Note: the PDK is modified. The flow below ran on IHP SG13G2 with a modified .lib file, in which the cells' delays, pin capacitances and power were randomly rescaled. The results are therefore not those of the original IHP SG13G2. The other PDK files (.lef, .gds, wire RC) are unchanged.

<file path="src/rtl/func_gen_multi.sv">
// Multi-channel function generator.
// Each channel divides the clock, steps a phase accumulator on every divider
// tick and turns the phase into one of eight waveforms with a selectable
// amplitude shift. New settings are staged in a pending register and take
// effect at a phase wrap, on sync, or at once while the channel is disabled.
module func_gen_multi #(
  parameter int CHANNELS = 2,
  parameter int DATA_W   = 8,
  parameter int DIV_W    = 8
) (
  input  logic                       clk,
  input  logic                       rst,
  input  logic [CHANNELS-1:0]        enable,
  input  logic                       sync,
  input  logic                       cfg_we,
  input  logic [2:0]                 cfg_ch,
  input  logic [DIV_W-1:0]           cfg_div,
  input  logic [2:0]                 cfg_func,
  input  logic [1:0]                 cfg_amp,
  input  logic [DATA_W-1:0]          cfg_phase,
  output logic [CHANNELS*DATA_W-1:0] out,
  output logic [CHANNELS-1:0]        sample_stb
);

  localparam logic [DATA_W-1:0] MAX_V      = {DATA_W{1'b1}};
  localparam logic [DATA_W-1:0] MID_V      = {1'b1, {(DATA_W-1){1'b0}}};
  localparam logic [DATA_W-1:0] STAIR_MASK = ~DATA_W'(15);

  genvar gi;
  generate
    for (gi = 0; gi < CHANNELS; gi++) begin : g_ch
      // active configuration
      logic [DIV_W-1:0]  div_reg;
      logic [2:0]        func_reg;
      logic [1:0]        amp_reg;
      logic [DATA_W-1:0] off_reg;
      // staged configuration waiting for its apply point
      logic [DIV_W-1:0]  pdiv_reg;
      logic [2:0]        pfunc_reg;
      logic [1:0]        pamp_reg;
      logic [DATA_W-1:0] poff_reg;
      logic              pv_reg, pv_next;
      // running state
      logic [DIV_W-1:0]  cnt_reg, cnt_next;
      logic [DATA_W-1:0] phase_reg, phase_next;
      logic              chg_reg, chg_next;
      logic [DATA_W-1:0] out_reg;
      logic              stb_reg;
      // decode
      logic              en;
      logic              wr_hit;
      logic              tick;
      logic              wrap;
      logic              apply_cfg;
      logic [DATA_W-1:0] dbl;
      logic [DATA_W-1:0] wave;
      logic [DATA_W-1:0] scaled;

      assign en     = enable[gi];
      assign wr_hit = cfg_we && (int'(cfg_ch) == gi);
      // >= rather than == so a counter frozen above a newly shrunk divider still ticks
      assign tick   = en && (cnt_reg >= div_reg);
      assign wrap   = tick && (phase_reg == MAX_V);
      assign dbl    = {phase_reg[DATA_W-2:0], 1'b0};

      // waveform lookup from the current phase, then amplitude shift
      always_comb begin
        wave = '0;
        case (func_reg)
          3'b000: wave = phase_reg;
          3'b001: wave = MAX_V - phase_reg;
          3'b010: wave = phase_reg[DATA_W-1] ? (MAX_V - dbl) : dbl;
          3'b011: wave = phase_reg[DATA_W-1] ? '0 : MAX_V;
          3'b100: wave = (phase_reg[DATA_W-1:DATA_W-2] == 2'b00) ? MAX_V : '0;
          3'b101: wave = phase_reg & STAIR_MASK;
          3'b110: wave = MID_V;
          default: wave = '0;
        endcase
        scaled = wave >> (2'd3 - amp_reg);
      end

      // divider, phase and pending-config sequencing; sync overrides ticking
      always_comb begin
        apply_cfg  = 1'b0;
        cnt_next   = cnt_reg;
        phase_next = phase_reg;
        chg_next   = 1'b0;
        if (sync) begin
          apply_cfg  = pv_reg;
          cnt_next   = '0;
          phase_next = pv_reg ? poff_reg : off_reg;
          chg_next   = en;
        end else if (en) begin
          if (tick) begin
            cnt_next   = '0;
            chg_next   = 1'b1;
            apply_cfg  = wrap && pv_reg;
            phase_next = (wrap && pv_reg) ? poff_reg : phase_reg + 1'b1;
          end else begin
            cnt_next = cnt_reg + 1'b1;
          end
        end else if (pv_reg) begin
          // idle channel: nothing to wait for, adopt the staged settings now
          apply_cfg  = 1'b1;
          phase_next = poff_reg;
        end
        // a write landing on an apply edge is kept for the next apply point
        pv_next = wr_hit ? 1'b1 : (apply_cfg ? 1'b0 : pv_reg);
      end

      // state registers; the output stage trails the phase change by one clock
      always_ff @(posedge clk or negedge rst) begin
        if (!rst) begin
          div_reg   <= '0;
          func_reg  <= 3'b111;
          amp_reg   <= 2'b11;
          off_reg   <= '0;
          pdiv_reg  <= '0;
          pfunc_reg <= 3'b111;
          pamp_reg  <= 2'b11;
          poff_reg  <= '0;
          pv_reg    <= 1'b0;
          cnt_reg   <= '0;
          phase_reg <= '0;
          chg_reg   <= 1'b0;
          out_reg   <= '0;
          stb_reg   <= 1'b0;
        end else begin
          cnt_reg   <= cnt_next;
          phase_reg <= phase_next;
          chg_reg   <= chg_next;
          pv_reg    <= pv_next;
          if (apply_cfg) begin
            div_reg  <= pdiv_reg;
            func_reg <= pfunc_reg;
            amp_reg  <= pamp_reg;
            off_reg  <= poff_reg;
          end
          if (wr_hit) begin
            pdiv_reg  <= cfg_div;
            pfunc_reg <= cfg_func;
            pamp_reg  <= cfg_amp;
            poff_reg  <= cfg_phase;
          end
          if (chg_reg && en) begin
            out_reg <= scaled;
            stb_reg <= 1'b1;
          end else begin
            stb_reg <= 1'b0;
          end
        end
      end

      assign out[gi*DATA_W +: DATA_W] = out_reg;
      assign sample_stb[gi]           = stb_reg;
    end
  endgenerate

endmodule
</file>
<file path="config.mk">
export PLATFORM = ihp-sg13g2
export DESIGN_NAME = func_gen_multi
export DESIGN_NICKNAME = d
export VERILOG_FILES = /design/src/rtl/func_gen_multi.sv
export SDC_FILE = /design/constraint.sdc
export NUM_CORES = 1
export LEC_CHECK = 0
export BUFFER_PORTS_ARGS = -buffer_cell sg13g2_buf_1
export CAP_MARGIN = 20
export CORE_MARGIN = 25
export CORE_UTILIZATION = 35
export DETAILED_ROUTE_END_ITERATION = 6
export GPL_ROUTABILITY_DRIVEN = 1
export GPL_TIMING_DRIVEN = 0
export LIB_FILES = /design/modified/sg13g2_stdcell_typ_1p20V_25C.lib
export MAX_ROUTING_LAYER = Metal4
export PLACE_DENSITY = 0.53
export SLEW_MARGIN = 20
export SYNTH_ARGS = -nofsm -noshare
export SYNTH_HDL_FRONTEND = slang
export SYNTH_SLANG_ARGS = --single-unit
</file>
<file path="constraint.sdc">
create_clock -name clk -period 2.1 [get_ports clk]
set_input_delay 0.525 -clock clk [delete_from_list [all_inputs] [get_ports clk]]
set_output_delay 0.525 -clock clk [all_outputs]
set_load 0.1 [all_outputs]
</file>
<file path="ihp-sg13g2_excerpts/config.mk">
# Excerpt of ihp-sg13g2/config.mk
# The design's config.mk overrides what is set with ?=.
export DONT_USE_CELLS += \
sg13g2_lgcp_1 \
sg13g2_sighold \
sg13g2_slgcp_1 \
sg13g2_dfrbp_2
export MIN_ROUTING_LAYER    ?= Metal2
export MAX_ROUTING_LAYER    ?= Metal5
</file>
<file path="ihp-sg13g2_excerpts/tech.lef">
# Excerpt of ihp-sg13g2/lef/sg13g2_tech.lef
LAYER Metal1
  TYPE ROUTING ;
  DIRECTION HORIZONTAL ;
  PITCH 0.42 ;
  WIDTH 0.16 ;
END Metal1
LAYER Metal2
  TYPE ROUTING ;
  DIRECTION VERTICAL ;
  PITCH 0.48 ;
  WIDTH 0.20 ;
END Metal2
LAYER Metal3
  TYPE ROUTING ;
  DIRECTION HORIZONTAL ;
  PITCH 0.42 ;
  WIDTH 0.20 ;
END Metal3
LAYER Metal4
  TYPE ROUTING ;
  DIRECTION VERTICAL ;
  PITCH 0.48 ;
  WIDTH 0.20 ;
END Metal4
LAYER Metal5
  TYPE ROUTING ;
  DIRECTION HORIZONTAL ;
  PITCH 0.42 ;
  WIDTH 0.20 ;
END Metal5
# Excerpt of ihp-sg13g2/lef/sg13g2_stdcell.lef
SITE CoreSite
  CLASS CORE ;
  SIZE 0.48 BY 3.78 ;
END CoreSite
</file>
<file path="ihp-sg13g2_excerpts/setRC.tcl">
# Excerpt of ihp-sg13g2/setRC.tcl
# Resistance in kohm and capacitance in pF, per um of wire. Final timing uses extracted values instead.
set_layer_rc -layer Metal2 -resistance 2.53519E-03 -capacitance 1.69121E-04
set_layer_rc -layer Metal3 -resistance 1.54329E-03 -capacitance 1.82832E-04
set_layer_rc -layer Metal4 -resistance 6.31424E-04 -capacitance 1.66454E-04
set_layer_rc -layer Metal5 -resistance 6.84051E-04 -capacitance 8.57431E-05
set_wire_rc -signal -resistance 2.07259E-03 -capacitance 1.73072E-04
set_wire_rc -clock -resistance 2.48603E-03 -capacitance 1.44812E-04
</file>
<file path="ihp-sg13g2_excerpts/modified/cells.lib">
/* Modified .lib (not the original IHP SG13G2 values) */
/* Excerpt of the modified library that the flow read. It holds, for a selection of cell families,
   the type with the most instances after synthesis (run 1). Some cells of the worst setup path
   after layout (run 1) are included. Some of that path's arcs have their delay table, with only the
   index points near the path's slews and loads. Of an arc's conditions, only those that set its
   delay on the path are kept. The other tables are samples, cut to their first index points.
   Everything else is left out. */
/* /design/modified/sg13g2_stdcell_typ_1p20V_25C.lib (modified) */
library (sg13g2_stdcell_typ_1p20V_25C) {
  delay_model : table_lookup;
  capacitive_load_unit (1,pf);
  leakage_power_unit : "1pW";
  time_unit : "1ns";
  voltage_unit : "1V";
  nom_voltage : 1.2;
  power_lut_template (POWER_7x7ds1) {
    variable_1 : input_transition_time;
    variable_2 : total_output_net_capacitance;
  }
  lu_table_template (TIMING_DELAY_7x7ds1) {
    variable_1 : input_net_transition;
    variable_2 : total_output_net_capacitance;
  }
  power_lut_template (passive_POWER_7x1ds1) {
    variable_1 : input_transition_time;
  }
  cell (sg13g2_a21o_1) {
    area : 12.7008;
    pin (X) {
      direction : "output";
      function : "((A1*A2)+B1)";
      timing () {
        related_pin : "B1";
        timing_sense : positive_unate;
        timing_type : combinational;
        when : "(A1 * !A2)";
        cell_rise (TIMING_DELAY_7x7ds1) {
          index_1 ("0.0186, 0.0966");
          index_2 ("0.001, 0.0234");
          values ( \
            "0.0465466, 0.10488", \
            "0.0765148, 0.136221" \
          );
        }
      }
    }
    pin (A1) {
      direction : "input";
      capacitance : 0.00315239;
    }
    pin (A2) {
      direction : "input";
      capacitance : 0.00325651;
    }
    pin (B1) {
      direction : "input";
      capacitance : 0.00305269;
    }
  }
  cell (sg13g2_a21oi_1) {
    area : 9.072;
    cell_leakage_power : 72.1205;
    pin (Y) {
      direction : "output";
      function : "!((A1*A2)+B1)";
    }
    pin (A1) {
      direction : "input";
      capacitance : 0.00349615;
    }
    pin (A2) {
      direction : "input";
      capacitance : 0.00353741;
    }
    pin (B1) {
      direction : "input";
      capacitance : 0.00333882;
    }
  }
  cell (sg13g2_and2_1) {
    area : 9.072;
    cell_leakage_power : 74.3094;
    pin (X) {
      direction : "output";
      function : "(A*B)";
    }
    pin (A) {
      direction : "input";
      capacitance : 0.00254256;
    }
    pin (B) {
      direction : "input";
      capacitance : 0.00253612;
    }
  }
  cell (sg13g2_and3_2) {
    area : 12.7008;
    pin (X) {
      direction : "output";
      function : "(A*B*C)";
      timing () {
        related_pin : "B";
        timing_sense : positive_unate;
        timing_type : combinational;
        cell_rise (TIMING_DELAY_7x7ds1) {
          index_1 ("0.0186, 0.0966");
          index_2 ("0.001, 0.0468, 0.078");
          values ( \
            "0.117461, 0.203743, 0.247616", \
            "0.148976, 0.235643, 0.27974" \
          );
        }
      }
    }
    pin (A) {
      direction : "input";
      capacitance : 0.00255446;
    }
    pin (B) {
      direction : "input";
      capacitance : 0.00252396;
    }
    pin (C) {
      direction : "input";
      capacitance : 0.00252784;
    }
  }
  cell (sg13g2_buf_1) {
    area : 7.2576;
    cell_leakage_power : 49.6426;
    pin (X) {
      direction : "output";
      function : "A";
    }
    pin (A) {
      direction : "input";
      capacitance : 0.00185598;
    }
  }
  cell (sg13g2_buf_2) {
    area : 9.072;
    pin (X) {
      direction : "output";
      function : "A";
      timing () {
        related_pin : "A";
        timing_sense : positive_unate;
        timing_type : combinational;
        cell_rise (TIMING_DELAY_7x7ds1) {
          index_1 ("0.0186, 0.0966");
          index_2 ("0.0468, 0.078, 0.1296");
          values ( \
            "0.141346, 0.190363, 0.270948", \
            "0.18449, 0.233453, 0.313982" \
          );
        }
      }
    }
    pin (A) {
      direction : "input";
      capacitance : 0.00214779;
    }
  }
  cell (sg13g2_dfrbpq_1) {
    area : 48.9888;
    cell_leakage_power : 219.522;
    pin (Q) {
      direction : "output";
      function : "IQ";
      timing () {
        related_pin : "CLK";
        timing_sense : non_unate;
        timing_type : rising_edge;
        cell_rise (TIMING_DELAY_7x7ds1) {
          index_1 ("0.0186, 0.0966");
          index_2 ("0.001, 0.0234");
          values ( \
            "0.162564, 0.230418", \
            "0.201638, 0.27009" \
          );
        }
      }
    }
    pin (CLK) {
      direction : "input";
      capacitance : 0.00296356;
      internal_power () {
        rise_power (passive_POWER_7x1ds1) {
          index_1 ("0.0186, 0.0966");
          values ( \
            "0.00629668, 0.00607648" \
          );
        }
      }
    }
    pin (D) {
      direction : "input";
      capacitance : 0.00151899;
    }
    pin (RESET_B) {
      direction : "input";
      capacitance : 0.00544273;
    }
    ff (IQ,IQN) {
      clear : "RESET_B'";
      clocked_on : "CLK";
      next_state : "D";
    }
  }
  cell (sg13g2_inv_1) {
    area : 5.4432;
    cell_leakage_power : 27.0914;
    pin (Y) {
      direction : "output";
      function : "!(A)";
      timing () {
        related_pin : "A";
        timing_sense : negative_unate;
        timing_type : combinational;
        cell_rise (TIMING_DELAY_7x7ds1) {
          index_1 ("0.0186, 0.0966");
          index_2 ("0.001, 0.0234, 0.039");
          values ( \
            "0.0275567, 0.113762, 0.171704", \
            "0.0533768, 0.170688, 0.230938" \
          );
        }
      }
    }
    pin (A) {
      direction : "input";
      capacitance : 0.00338359;
    }
  }
  cell (sg13g2_mux2_1) {
    area : 18.144;
    cell_leakage_power : 113.316;
    pin (X) {
      direction : "output";
      function : "(!S*A0)+(S*A1)";
      timing () {
        related_pin : "S";
        timing_sense : negative_unate;
        timing_type : combinational;
        when : "(A0 * !A1)";
        cell_fall (TIMING_DELAY_7x7ds1) {
          index_1 ("0.0966, 0.174, 0.3294");
          index_2 ("0.001, 0.0234");
          values ( \
            "0.142753, 0.197538", \
            "0.160411, 0.215097", \
            "0.185739, 0.240503" \
          );
        }
      }
      internal_power () {
        related_pin : "S";
        rise_power (POWER_7x7ds1) {
          index_1 ("0.0186, 0.0966");
          index_2 ("0.001, 0.0234");
          values ( \
            "0.00717065, 0.00747132", \
            "0.00709849, 0.00738392" \
          );
        }
      }
    }
    pin (A0) {
      direction : "input";
      capacitance : 0.00289177;
    }
    pin (A1) {
      direction : "input";
      capacitance : 0.00299999;
    }
    pin (S) {
      direction : "input";
      capacitance : 0.00525232;
    }
  }
  cell (sg13g2_nand2_1) {
    area : 7.2576;
    cell_leakage_power : 39.8103;
    pin (Y) {
      direction : "output";
      function : "!(A*B)";
    }
    pin (A) {
      direction : "input";
      capacitance : 0.00271277;
    }
    pin (B) {
      direction : "input";
      capacitance : 0.00279943;
    }
  }
  cell (sg13g2_nand2_2) {
    area : 10.8864;
    pin (Y) {
      direction : "output";
      function : "!(A*B)";
      timing () {
        related_pin : "B";
        timing_sense : negative_unate;
        timing_type : combinational;
        cell_fall (TIMING_DELAY_7x7ds1) {
          index_1 ("0.0186, 0.0966, 0.174");
          index_2 ("0.001, 0.0468, 0.078");
          values ( \
            "0.0348814, 0.138512, 0.207664", \
            "0.0596497, 0.176959, 0.246855", \
            "0.0735554, 0.209771, 0.282834" \
          );
        }
      }
    }
    pin (A) {
      direction : "input";
      capacitance : 0.00525612;
    }
    pin (B) {
      direction : "input";
      capacitance : 0.00537034;
    }
  }
  cell (sg13g2_nor2_1) {
    area : 7.2576;
    cell_leakage_power : 43.1202;
    pin (Y) {
      direction : "output";
      function : "!(A+B)";
    }
    pin (A) {
      direction : "input";
      capacitance : 0.00243254;
    }
    pin (B) {
      direction : "input";
      capacitance : 0.00233525;
    }
  }
  cell (sg13g2_nor2_2) {
    area : 10.8864;
    pin (Y) {
      direction : "output";
      function : "!(A+B)";
      timing () {
        related_pin : "B";
        timing_sense : negative_unate;
        timing_type : combinational;
        cell_rise (TIMING_DELAY_7x7ds1) {
          index_1 ("0.0186, 0.0966");
          index_2 ("0.001, 0.0234");
          values ( \
            "0.0382049, 0.12216", \
            "0.0634494, 0.163888" \
          );
        }
      }
    }
    pin (A) {
      direction : "input";
      capacitance : 0.00464266;
    }
    pin (B) {
      direction : "input";
      capacitance : 0.00448346;
    }
  }
  cell (sg13g2_o21ai_1) {
    area : 9.072;
    cell_leakage_power : 50.656;
    pin (Y) {
      direction : "output";
      function : "!((A1+A2)*B1)";
      timing () {
        related_pin : "A1";
        timing_sense : negative_unate;
        timing_type : combinational;
        cell_rise (TIMING_DELAY_7x7ds1) {
          index_1 ("0.0186, 0.0966, 0.174");
          index_2 ("0.001, 0.0234");
          values ( \
            "0.0815466, 0.272825", \
            "0.116325, 0.312359", \
            "0.138938, 0.346193" \
          );
        }
      }
      internal_power () {
        related_pin : "B1";
        rise_power (POWER_7x7ds1) {
          index_1 ("0.0186, 0.0966, 0.174");
          index_2 ("0.001, 0.0234");
          values ( \
            "0.00158805, 0.00206962", \
            "0.00144423, 0.0018483", \
            "0.00158327, 0.00171265" \
          );
        }
      }
    }
    pin (A1) {
      direction : "input";
      capacitance : 0.00273096;
    }
    pin (A2) {
      direction : "input";
      capacitance : 0.00270589;
    }
    pin (B1) {
      direction : "input";
      capacitance : 0.0025998;
    }
  }
  cell (sg13g2_or2_1) {
    area : 9.072;
    cell_leakage_power : 88.4691;
    pin (X) {
      direction : "output";
      function : "(A+B)";
    }
    pin (A) {
      direction : "input";
      capacitance : 0.00212313;
    }
    pin (B) {
      direction : "input";
      capacitance : 0.00197552;
    }
  }
  cell (sg13g2_or4_1) {
    area : 14.5152;
    pin (X) {
      direction : "output";
      function : "(A+B+C+D)";
      timing () {
        related_pin : "C";
        timing_sense : positive_unate;
        timing_type : combinational;
        cell_fall (TIMING_DELAY_7x7ds1) {
          index_1 ("0.0186, 0.0966");
          index_2 ("0.001, 0.0234");
          values ( \
            "0.236058, 0.359085", \
            "0.272448, 0.396383" \
          );
        }
      }
    }
    pin (A) {
      direction : "input";
      capacitance : 0.00222555;
    }
    pin (B) {
      direction : "input";
      capacitance : 0.00214755;
    }
    pin (C) {
      direction : "input";
      capacitance : 0.00211938;
    }
    pin (D) {
      direction : "input";
      capacitance : 0.00204877;
    }
  }
  cell (sg13g2_xnor2_1) {
    area : 14.5152;
    cell_leakage_power : 89.5928;
    pin (Y) {
      direction : "output";
      function : "!(A^B)";
      timing () {
        related_pin : "A";
        timing_sense : non_unate;
        timing_type : combinational;
        cell_rise (TIMING_DELAY_7x7ds1) {
          index_1 ("0.0186, 0.0966, 0.174");
          index_2 ("0.001, 0.0234, 0.039");
          values ( \
            "0.055484, 0.190143, 0.281874", \
            "0.0835766, 0.222955, 0.315057", \
            "0.101028, 0.251294, 0.344192" \
          );
        }
      }
    }
    pin (A) {
      direction : "input";
      capacitance : 0.00517205;
    }
    pin (B) {
      direction : "input";
      capacitance : 0.00468125;
    }
  }
}
</file>
The following results are with the modified .lib, not the original.
# The excerpt's cells in the synthesized netlist (run 1)
# lib_cell count total_area_um2
set synth_cells_by_type {}
lappend synth_cells_by_type {dfrbpq_1 138 6760.5}
lappend synth_cells_by_type {mux2_1 101 1832.5}
lappend synth_cells_by_type {o21ai_1 74 671.3}
lappend synth_cells_by_type {nor2_1 55 399.2}
lappend synth_cells_by_type {nand2_1 53 384.7}
lappend synth_cells_by_type {a21oi_1 41 372.0}
lappend synth_cells_by_type {buf_1 40 290.3}
lappend synth_cells_by_type {inv_1 40 217.7}
lappend synth_cells_by_type {xnor2_1 24 348.4}
lappend synth_cells_by_type {buf_2 19 172.4}
lappend synth_cells_by_type {and2_1 18 163.3}
lappend synth_cells_by_type {or2_1 12 108.9}
lappend synth_cells_by_type {a21o_1 7 88.9}
lappend synth_cells_by_type {or4_1 1 14.5}
lappend synth_cells_by_type {and3_2 1 12.7}
lappend synth_cells_by_type {nand2_2 1 10.9}
lappend synth_cells_by_type {nor2_2 1 10.9}
lappend synth_cells_by_type {{types not in the excerpt (19)} 168 2113.1}
lappend synth_cells_by_type {{all cells} 794 13972.1}

# Cell delays on the worst setup path of the routed design (run 1)
# Extracted parasitics: loads include the wires, and delays are computed at the effective capacitance, not at the whole load.
dict set report layout_path_start {
  kind {reg2reg}
  launch_clock_arrival_ns 0.3879
}
# lib_cell arc edge_in_out input_wire_delay_ns in_slew_ns load_cap_pF cell_delay_ns
set layout_arcs {}
lappend layout_arcs {dfrbpq_1 CLK->Q rise->rise 0.0000 0.0271 0.0145 0.2078}
lappend layout_arcs {buf_16 A->X rise->rise 0.0001 0.0701 0.0429 0.0997}
lappend layout_arcs {and3_2 B->X rise->rise 0.0010 0.0296 0.0221 0.1615}
lappend layout_arcs {and4_2 D->X rise->rise 0.0003 0.0667 0.0126 0.2044}
lappend layout_arcs {nand2_2 B->Y rise->fall 0.0001 0.0570 0.0121 0.0738}
lappend layout_arcs {or4_1 C->X fall->fall 0.0001 0.0512 0.0088 0.2945}
lappend layout_arcs {nor2_2 B->Y fall->rise 0.0001 0.0836 0.0102 0.0992}
lappend layout_arcs {a21o_1 B1->X rise->rise 0.0001 0.0829 0.0132 0.1035}
lappend layout_arcs {buf_8 A->X rise->rise 0.0003 0.0605 0.0491 0.1062}
lappend layout_arcs {buf_16 A->X rise->rise 0.0009 0.0424 0.0232 0.0804}
lappend layout_arcs {buf_2 A->X rise->rise 0.0003 0.0233 0.0697 0.1787}
lappend layout_arcs {mux2_1 S->X rise->fall 0.0026 0.1658 0.0021 0.1613}
dict set report layout_path_end {
  arrival_time_ns 2.1647
  required_time_ns 2.3632
  setup_slack_ns 0.1984
}

The following results are with the modified .lib, not the original.
==> impl_metrics.toml, run 1 <==
[floorplanning]
io_pins = 48
dieHeight_um = 250
rows = 52
fp.coreArea_mm2 = 0.0392
die_area_mm2 = 0.0624
initial_utilization_pct = 35.7
die_x_um = 250
tapCellCount = 0

[route]
wl_per_cell_um = 30.0
initialDrtViolationCount = 233
first_pass_iters = 4
wirelength_um = 28700
route.detailed.drc = 0
vias = 5870
routed_via_density = 6.14
ant_nets = 0

[sta]
max_slew.worst_pin.slew_ps = 497
fmax_mhz = 526
finalMaxSlewViolations = 0
rsz0062_at_grt = "false"
post-route-period-util_pct = 90.6
drv_fanout = 1
period_minus_slack_ps = 1900
slew_headroom_pct = 80.2
hold_viol = 0
fin_worst_skew_ps = 10.1
finalSetupViolCount = 0
setup-tns-final_ps = 0

[critical_path]
crit_type = "flip-flop to flip-flop"
rr_startpoint = "g_ch[0].phase_reg[0]$_DFFE_PN0P_"
r2r_cells = 11
r2r_slack_ps = 200
critPathRequiredTime_ps = 2360
cp-end-kind = "flip-flop"
cp_top_family = "simple AND/OR/NAND/NOR gates"
worst_setup_path_start_kind = "flip-flop"
crit_buf_inv = 4
cp_cell_sequence = "buf_16, and3_2, and4_2, nand2_2, or4_1, nor2_2, a21o_1, buf_8, buf_16, buf_2, mux2_1"
cp.depth = 11
crit_start = "g_ch[0].phase_reg[0]$_DFFE_PN0P_"
cpMaxStageDelayCell = "or4_1"
max_stage_delay_ps = 290
path_common_cell = "buf_16"
cp-endpoint = "g_ch[0].amp_reg[1]$_DFFE_PN1P_"
reg2reg_to = "g_ch[0].amp_reg[1]$_DFFE_PN1P_"
crit_arrival_ps = 2160
path_max_fanout = 8

[cells_and_area]
final_cells = 956
diodes = 0
final_area_mm2 = 0.0164
drive_gt1_share_pct = 11.0
nets = 978
syn_to_final_growth_pct = 17.2

[global_routing]
globalRouteTotalUtil_pct = 8.56
grt_pass1_wl_um = 43800
grt_pass1_vias = 6419
antenna_found_initial = 0
grt_max_degree = 17
grt-ovfl-total = 0

[synth]
synthDominantCellAreaShare_pct = 48.4
seq_area_frac_synth_pct = 48.4
synth_fp_nets = 824
synth_area_mm2 = 0.0140
yosys_warnings = 1
syn_inst = 794
ys_seq_elements = 138
yosysTopAreaCell = "dfrbpq_1"
synth.distinct_cells = 36
syn_area_per_cell_um2 = 17.6
netlist_top_cells_area = "dfrbpq_1, mux2_1, o21ai_1"

[status]
outcome = "complete, but fails checks"
violations = "max-fanout violations"

[pwr]
vdd_drop_max_mv = 10.7
total_power_w = 0.00835
p_per_area_mw_per_mm2 = 510
power_leakage_nw = 1020

[clock_tree]
cts_root_buf = "buf_8"
htreeDepth = 5
cts_sinks = 138
insertion_delay_ps = 390
cts.reportedPaths.clkPinSlew_ps = 30
clockBufferDepth = 3
cts_tree = "built"
cts_made_buffers = 49
post-cts-setup-buffer-count = 0

[place]
dpl.hpwl_um = 22100
dp.cells = 897
gp_congestion = 0.587
port_buffers = 44
dpl_cell_area_mm2 = 0.0147

[min_path]
hp-class = "flip-flop to flip-flop"

[job]
max_cap_viol_count = 0
-- cell type report --
cell class / instances / area (um^2)
Sequential cell: 138 / 6760
Timing Repair Buffer: 103 / 757
Fill cell: 2391 / 22800
Buffer: 73 / 875
Inverter: 42 / 232
Clock buffer: 59 / 1650
Multi-Input combinational cell: 541 / 6110
-- kinds of logic after synthesis --
logic type                share of synthesized area, %
and+or+nand+nor                                   14.5
DFF                                               48.4
muxes                                             13.3
AOI/OAI and AO/OA                                 12.1
buffers and inverters                             7.92
xor gates and xnor gates                          3.84
-- routing by layer --
layer | track usage, % | routed length, um | share of wire [%] | vias to the layer above
Metal1 | - | - | - | 3159
Metal2 | 13.9 | 14300 | 50 | 2662
Metal3 | 11.1 | 14100 | 49 | 49
Metal4 | 0 | 287 | 1.0 | 0
Metal5 | - | 0 | 0 | -
-- worst min-delay path, delay by kind of cell, from the launching register on --
kind,cells,cell delay (ps)
compound gates,1,50
simple gates,1,30
flops,1,180
-- worst min path at each step --
| stage | start | endpoint | slack (ps) | depth (start not counted) |
|---|---|---|---|---|
| final | g_ch[1].out_reg[7]$_DFFE_PN0P_ | g_ch[1].out_reg[7]$_DFFE_PN0P_ | 300 | 2 |
| after global routing | cfg_phase[4] | g_ch[1].poff_reg[4]$_DFFE_PN0P_ | 300 | 2 |
| after CTS | g_ch[1].pamp_reg[0]$_DFFE_PN1P_ | g_ch[1].amp_reg[0]$_DFFE_PN1P_ | 300 | 1 |
| after floorplan | g_ch[0].pamp_reg[0]$_DFFE_PN1P_ | g_ch[0].pamp_reg[0]$_DFFE_PN1P_ | 280 | 2 |
| after global placement | g_ch[1].out_reg[6]$_DFFE_PN0P_ | g_ch[1].out_reg[6]$_DFFE_PN0P_ | 290 | 2 |
| after detailed placement | g_ch[0].out_reg[6]$_DFFE_PN0P_ | g_ch[0].out_reg[6]$_DFFE_PN0P_ | 300 | 2 |
-- power by group --
part | internal, W | switching [W]
Clock | 0.00133 | 0.000950
Sequential | 0.00269 | 0.000304
Combinational | 0.00112 | 0.00195
Total | 0.00514 | 0.00321
-- through the flow --
step                setup WS [ps]  hold slack, ps  utilization (%)
CTS                          65.2             304             41.8
detailed placement           -316             296             37.6
global placement            -2750             292             36.5
global route                 80.7             302             41.8
floorplan                     524             279                -
finish                        198             298             41.8
-- Yosys cell counts --
library cell	n
xnor2_1	24
and4_2	1
nand2b_1	31
nand4_1	4
a21o_1	7
mux2_1	101
xor2_1	13
nand2_2	1
nand3_1	13
a22oi_1	17
nor2_2	1
buf_8	6
and4_1	3
and2_1	18
nand3b_1	2
nor2_1	55
o21ai_1	74
nand2_1	53
or4_1	1
buf_4	3
or3_1	1
dfrbpq_1	138
inv_2	2
and3_1	3
nor3_1	12
a21oi_1	41
buf_2	19
and2_2	1
mux2_2	1
a221oi_1	26
nor2b_1	24
or2_1	12
buf_16	5
and3_2	1
inv_1	40
buf_1	40
-- cell usage in the layout (no fill, tap or decap), drive strengths merged, types with 7 or more instances in the layout --
| cell type | n |
|---|---|
| and2 | 19 |
| nor2b | 24 |
| nor3 | 12 |
| a22oi | 17 |
| xor2 | 13 |
| or2 | 12 |
| o21ai | 74 |
| a21o | 7 |
| mux2 | 102 |
| xnor2 | 24 |
| nor2 | 56 |
| a221oi | 26 |
| nand2b | 31 |
| nand2 | 54 |
| dfrbpq | 138 |
| a21oi | 41 |
| inv | 42 |
| buf | 235 |
| nand3 | 13 |
-- what timing repair did --
action,4_1_cts,5_1_grt
endpoints found under the setup margin,0,34
hold buffers,0,0
resized for setup,0,5
Note: power is estimated with default switching activity, not from simulation.
==> run 2: changes to the inputs <==
clock period = 1.8 ns   (was 2.1 ns; I/O delays follow)
The following results are with the modified .lib, not the original.
==> impl_metrics.toml, run 2 (synthesized netlist as in run 1, its figures left out) <==
[status]
outcome = "complete, but fails checks"
violations = "max-fanout violations"

[pwr]
p_seq_share_pct = 35.9
internal_power_w = 0.00602
vdd_drop_max_mv = 12.4
power_leakage_nw = 1010
switchingPower_w = 0.00374
netSwitchingFraction_pct = 38.3
power_frac_clock_pct = 27.3
combinationalPowerShare_pct = 36.8
total_power_w = 0.00976
p_per_area_mw_per_mm2 = 593

[global_routing]
antenna_found_initial = 0
globalRouteTotalUtil_pct = 8.56
grt_pass1_vias = 6416
grt-ovfl-total = 0
grt_pass1_wl_um = 43800
grt_max_degree = 17

[route]
wl_metal3_um = 14100
routed_via_density = 6.15
wl_metal2_um = 14200
wl_metal4_um = 398
route.detailed.drc = 0
initialDrtViolationCount = 254
wl_per_cell_um = 30.0
first_pass_iters = 4
wirelength_um = 28700
ant_nets = 0
vias = 5889

[critical_path]
cp-end-kind = "flip-flop"
worst_setup_path_start_kind = "input pin"
max_stage_delay_ps = 230
path_common_cell = "buf_1"
crit_type = "input pin to flip-flop"
path_max_fanout = 8
crit_arrival_ps = 2000
cpMaxStageDelayCell = "buf_2"
critPathRequiredTime_ps = 2060
cp_cell_sequence = "buf_1, buf_1, buf_1, buf_1, buf_2, buf_1, buf_2, a221oi_1"

[sta]
finalMaxSlewViolations = 0
max_slew.worst_pin.slew_ps = 497
period_minus_slack_ps = 1740
slew_headroom_pct = 80.2
worst_slack_ps = 60.7
finalSetupViolCount = 0
hold_viol = 0
rsz0062_at_grt = "false"
setup-tns-final_ps = 0
fin_worst_skew_ps = 9.71
fmax_mhz = 575
post-route-period-util_pct = 96.6
holdWs_ps = 258
drv_fanout = 1

[cells_and_area]
seq_area_mm2 = 0.00676
layout_commonest_cell = "buf_1"
drive_gt1_share_pct = 11.5
multiInputGateArea_mm2 = 0.00611
layout_common_cells = "buf_1, dfrbpq_1, mux2_1"
diodes = 0
fillCellCount = 2386
syn_to_final_growth_pct = 17.8
nets = 979

[place]
gp_congestion = 0.587
post-place-ws_ps = -541
dpl.hpwl_um = 22100
port_buffers = 44

[clock_tree]
cts_tree = "built"
cts_made_buffers = 49
cts_root_buf = "buf_8"
cts.reportedPaths.clkPinSlew_ps = 30
clockBufferDepth = 3
cts_sinks = 138
htreeDepth = 5
insertion_delay_ps = 390
hold_buffers = 0

[floorplanning]
fp.coreArea_mm2 = 0.0392
io_pins = 48
die_area_mm2 = 0.0624
dieHeight_um = 250
initial_utilization_pct = 35.7
tapCellCount = 0
die_x_um = 250
rows = 52

[min_path]
hp-class = "input pin to flip-flop"

[job]
max_cap_viol_count = 0
run 2: through the flow:
step	area (um^2)	util, %	cells
6_report	16500	42.0	957
5_1_grt	16500	42.0	957
3_3_place_gp	14300	36.5	838
3_5_place_dp	14700	37.6	897
4_1_cts	16400	42.0	956
2_1_floorplan	14000	-	794
run 2: routing by layer:
layer,share of wire [%],track usage [%]
Metal5,0,-
Metal4,1.4,0
Metal3,49,11.1
Metal2,49,13.9
run 2: power groups by stage:
| stage | combinational (W) | sequential, W | clock, W |
|---|---|---|---|
| after floorplan | 0.00225 | 0.00393 | 0 |
| after global placement | 0.00345 | 0.00353 | 0 |
| after detailed placement | 0.00356 | 0.00352 | 0 |
| after CTS | 0.00361 | 0.00350 | 0.00270 |
| after global routing | 0.00395 | 0.00359 | 0.00286 |
| final | 0.00359 | 0.00350 | 0.00267 |
run 2: area by class of cell:
class | count | area share, %
flip-flops and latches | 138 | 41.1
clock buffers | 59 | 10.0
inverters | 42 | 1.41
repair buffers | 105 | 5.06
multi-input cells | 541 | 37.1
plain buffers | 72 | 5.33
run 2: worst paths after layout:
check	start	endpoint	slack, ps	cells past startpoint
max	sync	g_ch[0].phase_reg[5]$_DFFE_PN0P_	60	8
min	cfg_phase[5]	g_ch[1].poff_reg[5]$_DFFE_PN0P_	260	2
max reg2reg	g_ch[0].phase_reg[1]$_DFFE_PN0P_	g_ch[0].off_reg[6]$_DFFE_PN0P_	70	11
min reg2reg	g_ch[1].out_reg[7]$_DFFE_PN0P_	g_ch[1].out_reg[7]$_DFFE_PN0P_	300	2
max in group asynchronous	rst	g_ch[0].pamp_reg[1]$_DFFE_PN1P_	300	6
min in group asynchronous	rst	g_ch[1].phase_reg[5]$_DFFE_PN0P_	560	2
run 2: repair_timing:
action	in CTS	in global routing
pin swaps	0	2
resized for setup	14	7
setup buffers	0	2
setup endpoints to repair	40	33
run 2: worst max-delay path, delay by kind of cell:
kind | cells | cell delay, ps
AO/OA/AOI/OAI | 1 | 100
buffers and inverters | 7 | 1440
==> run 3: changes to the inputs <==
ABC_AREA = 1   (was not set)
The following results are with the modified .lib, not the original.
==> impl_metrics.toml, run 3 <==
[status]
outcome = "complete, but fails checks"
violations = "max-fanout violations"

[global_routing]
grt_max_degree = 17
grt_pass1_wl_um = 42400
antenna_found_initial = 0
grt-ovfl-total = 0
grt_pass1_vias = 6572
globalRouteTotalUtil_pct = 8.28

[floorplanning]
io_pins = 48
dieHeight_um = 245
tapCellCount = 0
fp.coreArea_mm2 = 0.0375
die_area_mm2 = 0.0601
rows = 51
die_x_um = 245
initial_utilization_pct = 35.6

[route]
route.detailed.drc = 0
wirelength_um = 27400
wl_metal4_um = 131
routed_via_density = 5.72
initialDrtViolationCount = 211
ant_nets = 0
wl_metal3_um = 13400
vias = 6097
wl_metal2_um = 13800
wl_per_cell_um = 25.7
first_pass_iters = 4

[clock_tree]
cts_tree = "built"
cts_root_buf = "buf_8"
htreeDepth = 5
cts_made_buffers = 49
insertion_delay_ps = 400
cts_sinks = 138
clockBufferDepth = 3
cts.reportedPaths.clkPinSlew_ps = 30
hold_buffers = 0

[sta]
rsz0062_at_grt = "true"
drv_fanout = 1
period_minus_slack_ps = 1790
hold_viol = 0
finalMaxSlewViolations = 0
worst_slack_ps = 13.1
setup-tns-final_ps = 0
fin_worst_skew_ps = 8.94
max_slew.worst_pin.slew_ps = 489
finalSetupViolCount = 0
fmax_mhz = 560
slew_headroom_pct = 80.5
post-route-period-util_pct = 99.3

[critical_path]
crit_type = "flip-flop to flip-flop"
path_max_fanout = 8
rr_startpoint = "g_ch[1].phase_reg[0]$_DFFE_PN0P_"
reg2reg_to = "g_ch[1].phase_reg[5]$_DFFE_PN0P_"
r2r_cells = 14
r2r_slack_ps = 10
critPathRequiredTime_ps = 2070
cp-end-kind = "flip-flop"
worst_setup_path_start_kind = "flip-flop"
crit_arrival_ps = 2060

[synth]
synth.distinct_cells = 28
seq_area_frac_synth_pct = 50.7
synthDominantCellAreaShare_pct = 50.7
synth_area_mm2 = 0.0133
syn_area_per_cell_um2 = 15.2
synth.most_common_cell = "nand2_1"
syn_inst = 878
synth_commonest_cells = "nand2_1, dfrbpq_1, o21ai_1, inv_1, a21oi_1"
yosys_warnings = 1
netlist_top_cells_area = "dfrbpq_1, nand2_1, o21ai_1"
synth_fp_nets = 908
synth-main-ff-cell = "dfrbpq_1"
yosysTopAreaCell = "dfrbpq_1"
ys_seq_elements = 138

[pwr]
vdd_drop_max_mv = 5.94
p_per_area_mw_per_mm2 = 577
power_leakage_nw = 942

[place]
dpl_cell_area_mm2 = 0.0141
dpl.hpwl_um = 20900
post-place-ws_ps = -466
gp_congestion = 0.591
port_buffers = 46

[min_path]
hp-class = "input pin to flip-flop"
hold_end = "g_ch[0].pfunc_reg[1]$_DFFE_PN1P_"
worstHoldStart = "cfg_func[1]"
min_path_cells = 2

[job]
max_cap_viol_count = 0

[cells_and_area]
fillCellCount = 2300
layout_commonest_cell = "nand2_1"
diodes = 0
syn_to_final_growth_pct = 22.3
drive_gt1_share_pct = 13.6
final_area_mm2 = 0.0163
final_core_util_pct = 43.5
layout_common_cells = "nand2_1, buf_1, dfrbpq_1"
nets = 1087
-- run 3: logic make-up after synthesis --
family	share of synthesized area [%]
AO/OA/AOI/OAI	14.2
multiplexers	4.76
buffers and inverters	8.50
flip-flops	50.7
XOR/XNOR	1.52
AND/OR/NAND/NOR	20.3
-- run 3: where the power goes --
group          internal (W)  switching, W
registers           0.00312      0.000349
logic               0.00105       0.00224
clock network       0.00156       0.00110
total               0.00573       0.00369
-- run 3: through the flow --
step / total power, W / hold slack, ps / cells
after floorplan: 0.00583 / 280 / 878
after global placement: 0.00655 / 294 / 924
after detailed placement: 0.00660 / 296 / 980
after CTS: 0.00931 / 243 / 1044
after global routing: 0.0101 / 247 / 1065
final: 0.00942 / 252 / 1065
-- run 3: cell type report --
class                           count  area, um^2  share of cell area, %
Buffer                             48         635                   3.89
Multi-Input combinational cell    598        5590                   34.3
Inverter                           94         524                   3.22
Clock buffer                       59        1650                   10.1
Timing Repair Buffer              128        1150                   7.03
Sequential cell                   138        6760                   41.5
-- run 3: metal layers --
| layer | part of all wire (%) | track usage, % |
|---|---|---|
| Metal2 | 50 | 13.4 |
| Metal3 | 49 | 10.8 |
| Metal4 | 0.48 | 0 |
| Metal5 | 0 | - |
-- run 3: worst max-delay path, stage by stage (launching register included) --
cell and delay (ps):
dfrbpq_1 190, buf_8 90, nand3_1 180, nor2_2 130, nand2_2 80, nor2_2 110
nand3_1 160, nor2_1 120, nand3_1 120, buf_2 120, nand2_2 120, nand2_2 100
nand2_2 40, nand2_2 50, a21oi_2 50
-- run 3: repair_timing --
action                     4_1_cts  5_1_grt
setup endpoints to repair       51       55
resized for setup               12       58
pin swaps                        5       17
setup buffers                    5       22
-- run 3: how the worst max path moves through the flow --
stage,start,to,depth (start not counted)
2_1_floorplan,g_ch[0].phase_reg[0]$_DFFE_PN0P_,g_ch[0].off_reg[2]$_DFFE_PN0P_,12
3_3_place_gp,rst,g_ch[1].phase_reg[3]$_DFFE_PN0P_,1
3_5_place_dp,enable[0],g_ch[0].off_reg[4]$_DFFE_PN0P_,10
4_1_cts,g_ch[0].phase_reg[1]$_DFFE_PN0P_,g_ch[0].amp_reg[1]$_DFFE_PN1P_,14
5_1_grt,g_ch[1].phase_reg[2]$_DFFE_PN0P_,g_ch[1].phase_reg[5]$_DFFE_PN0P_,14
6_report,g_ch[1].phase_reg[0]$_DFFE_PN0P_,g_ch[1].phase_reg[5]$_DFFE_PN0P_,14
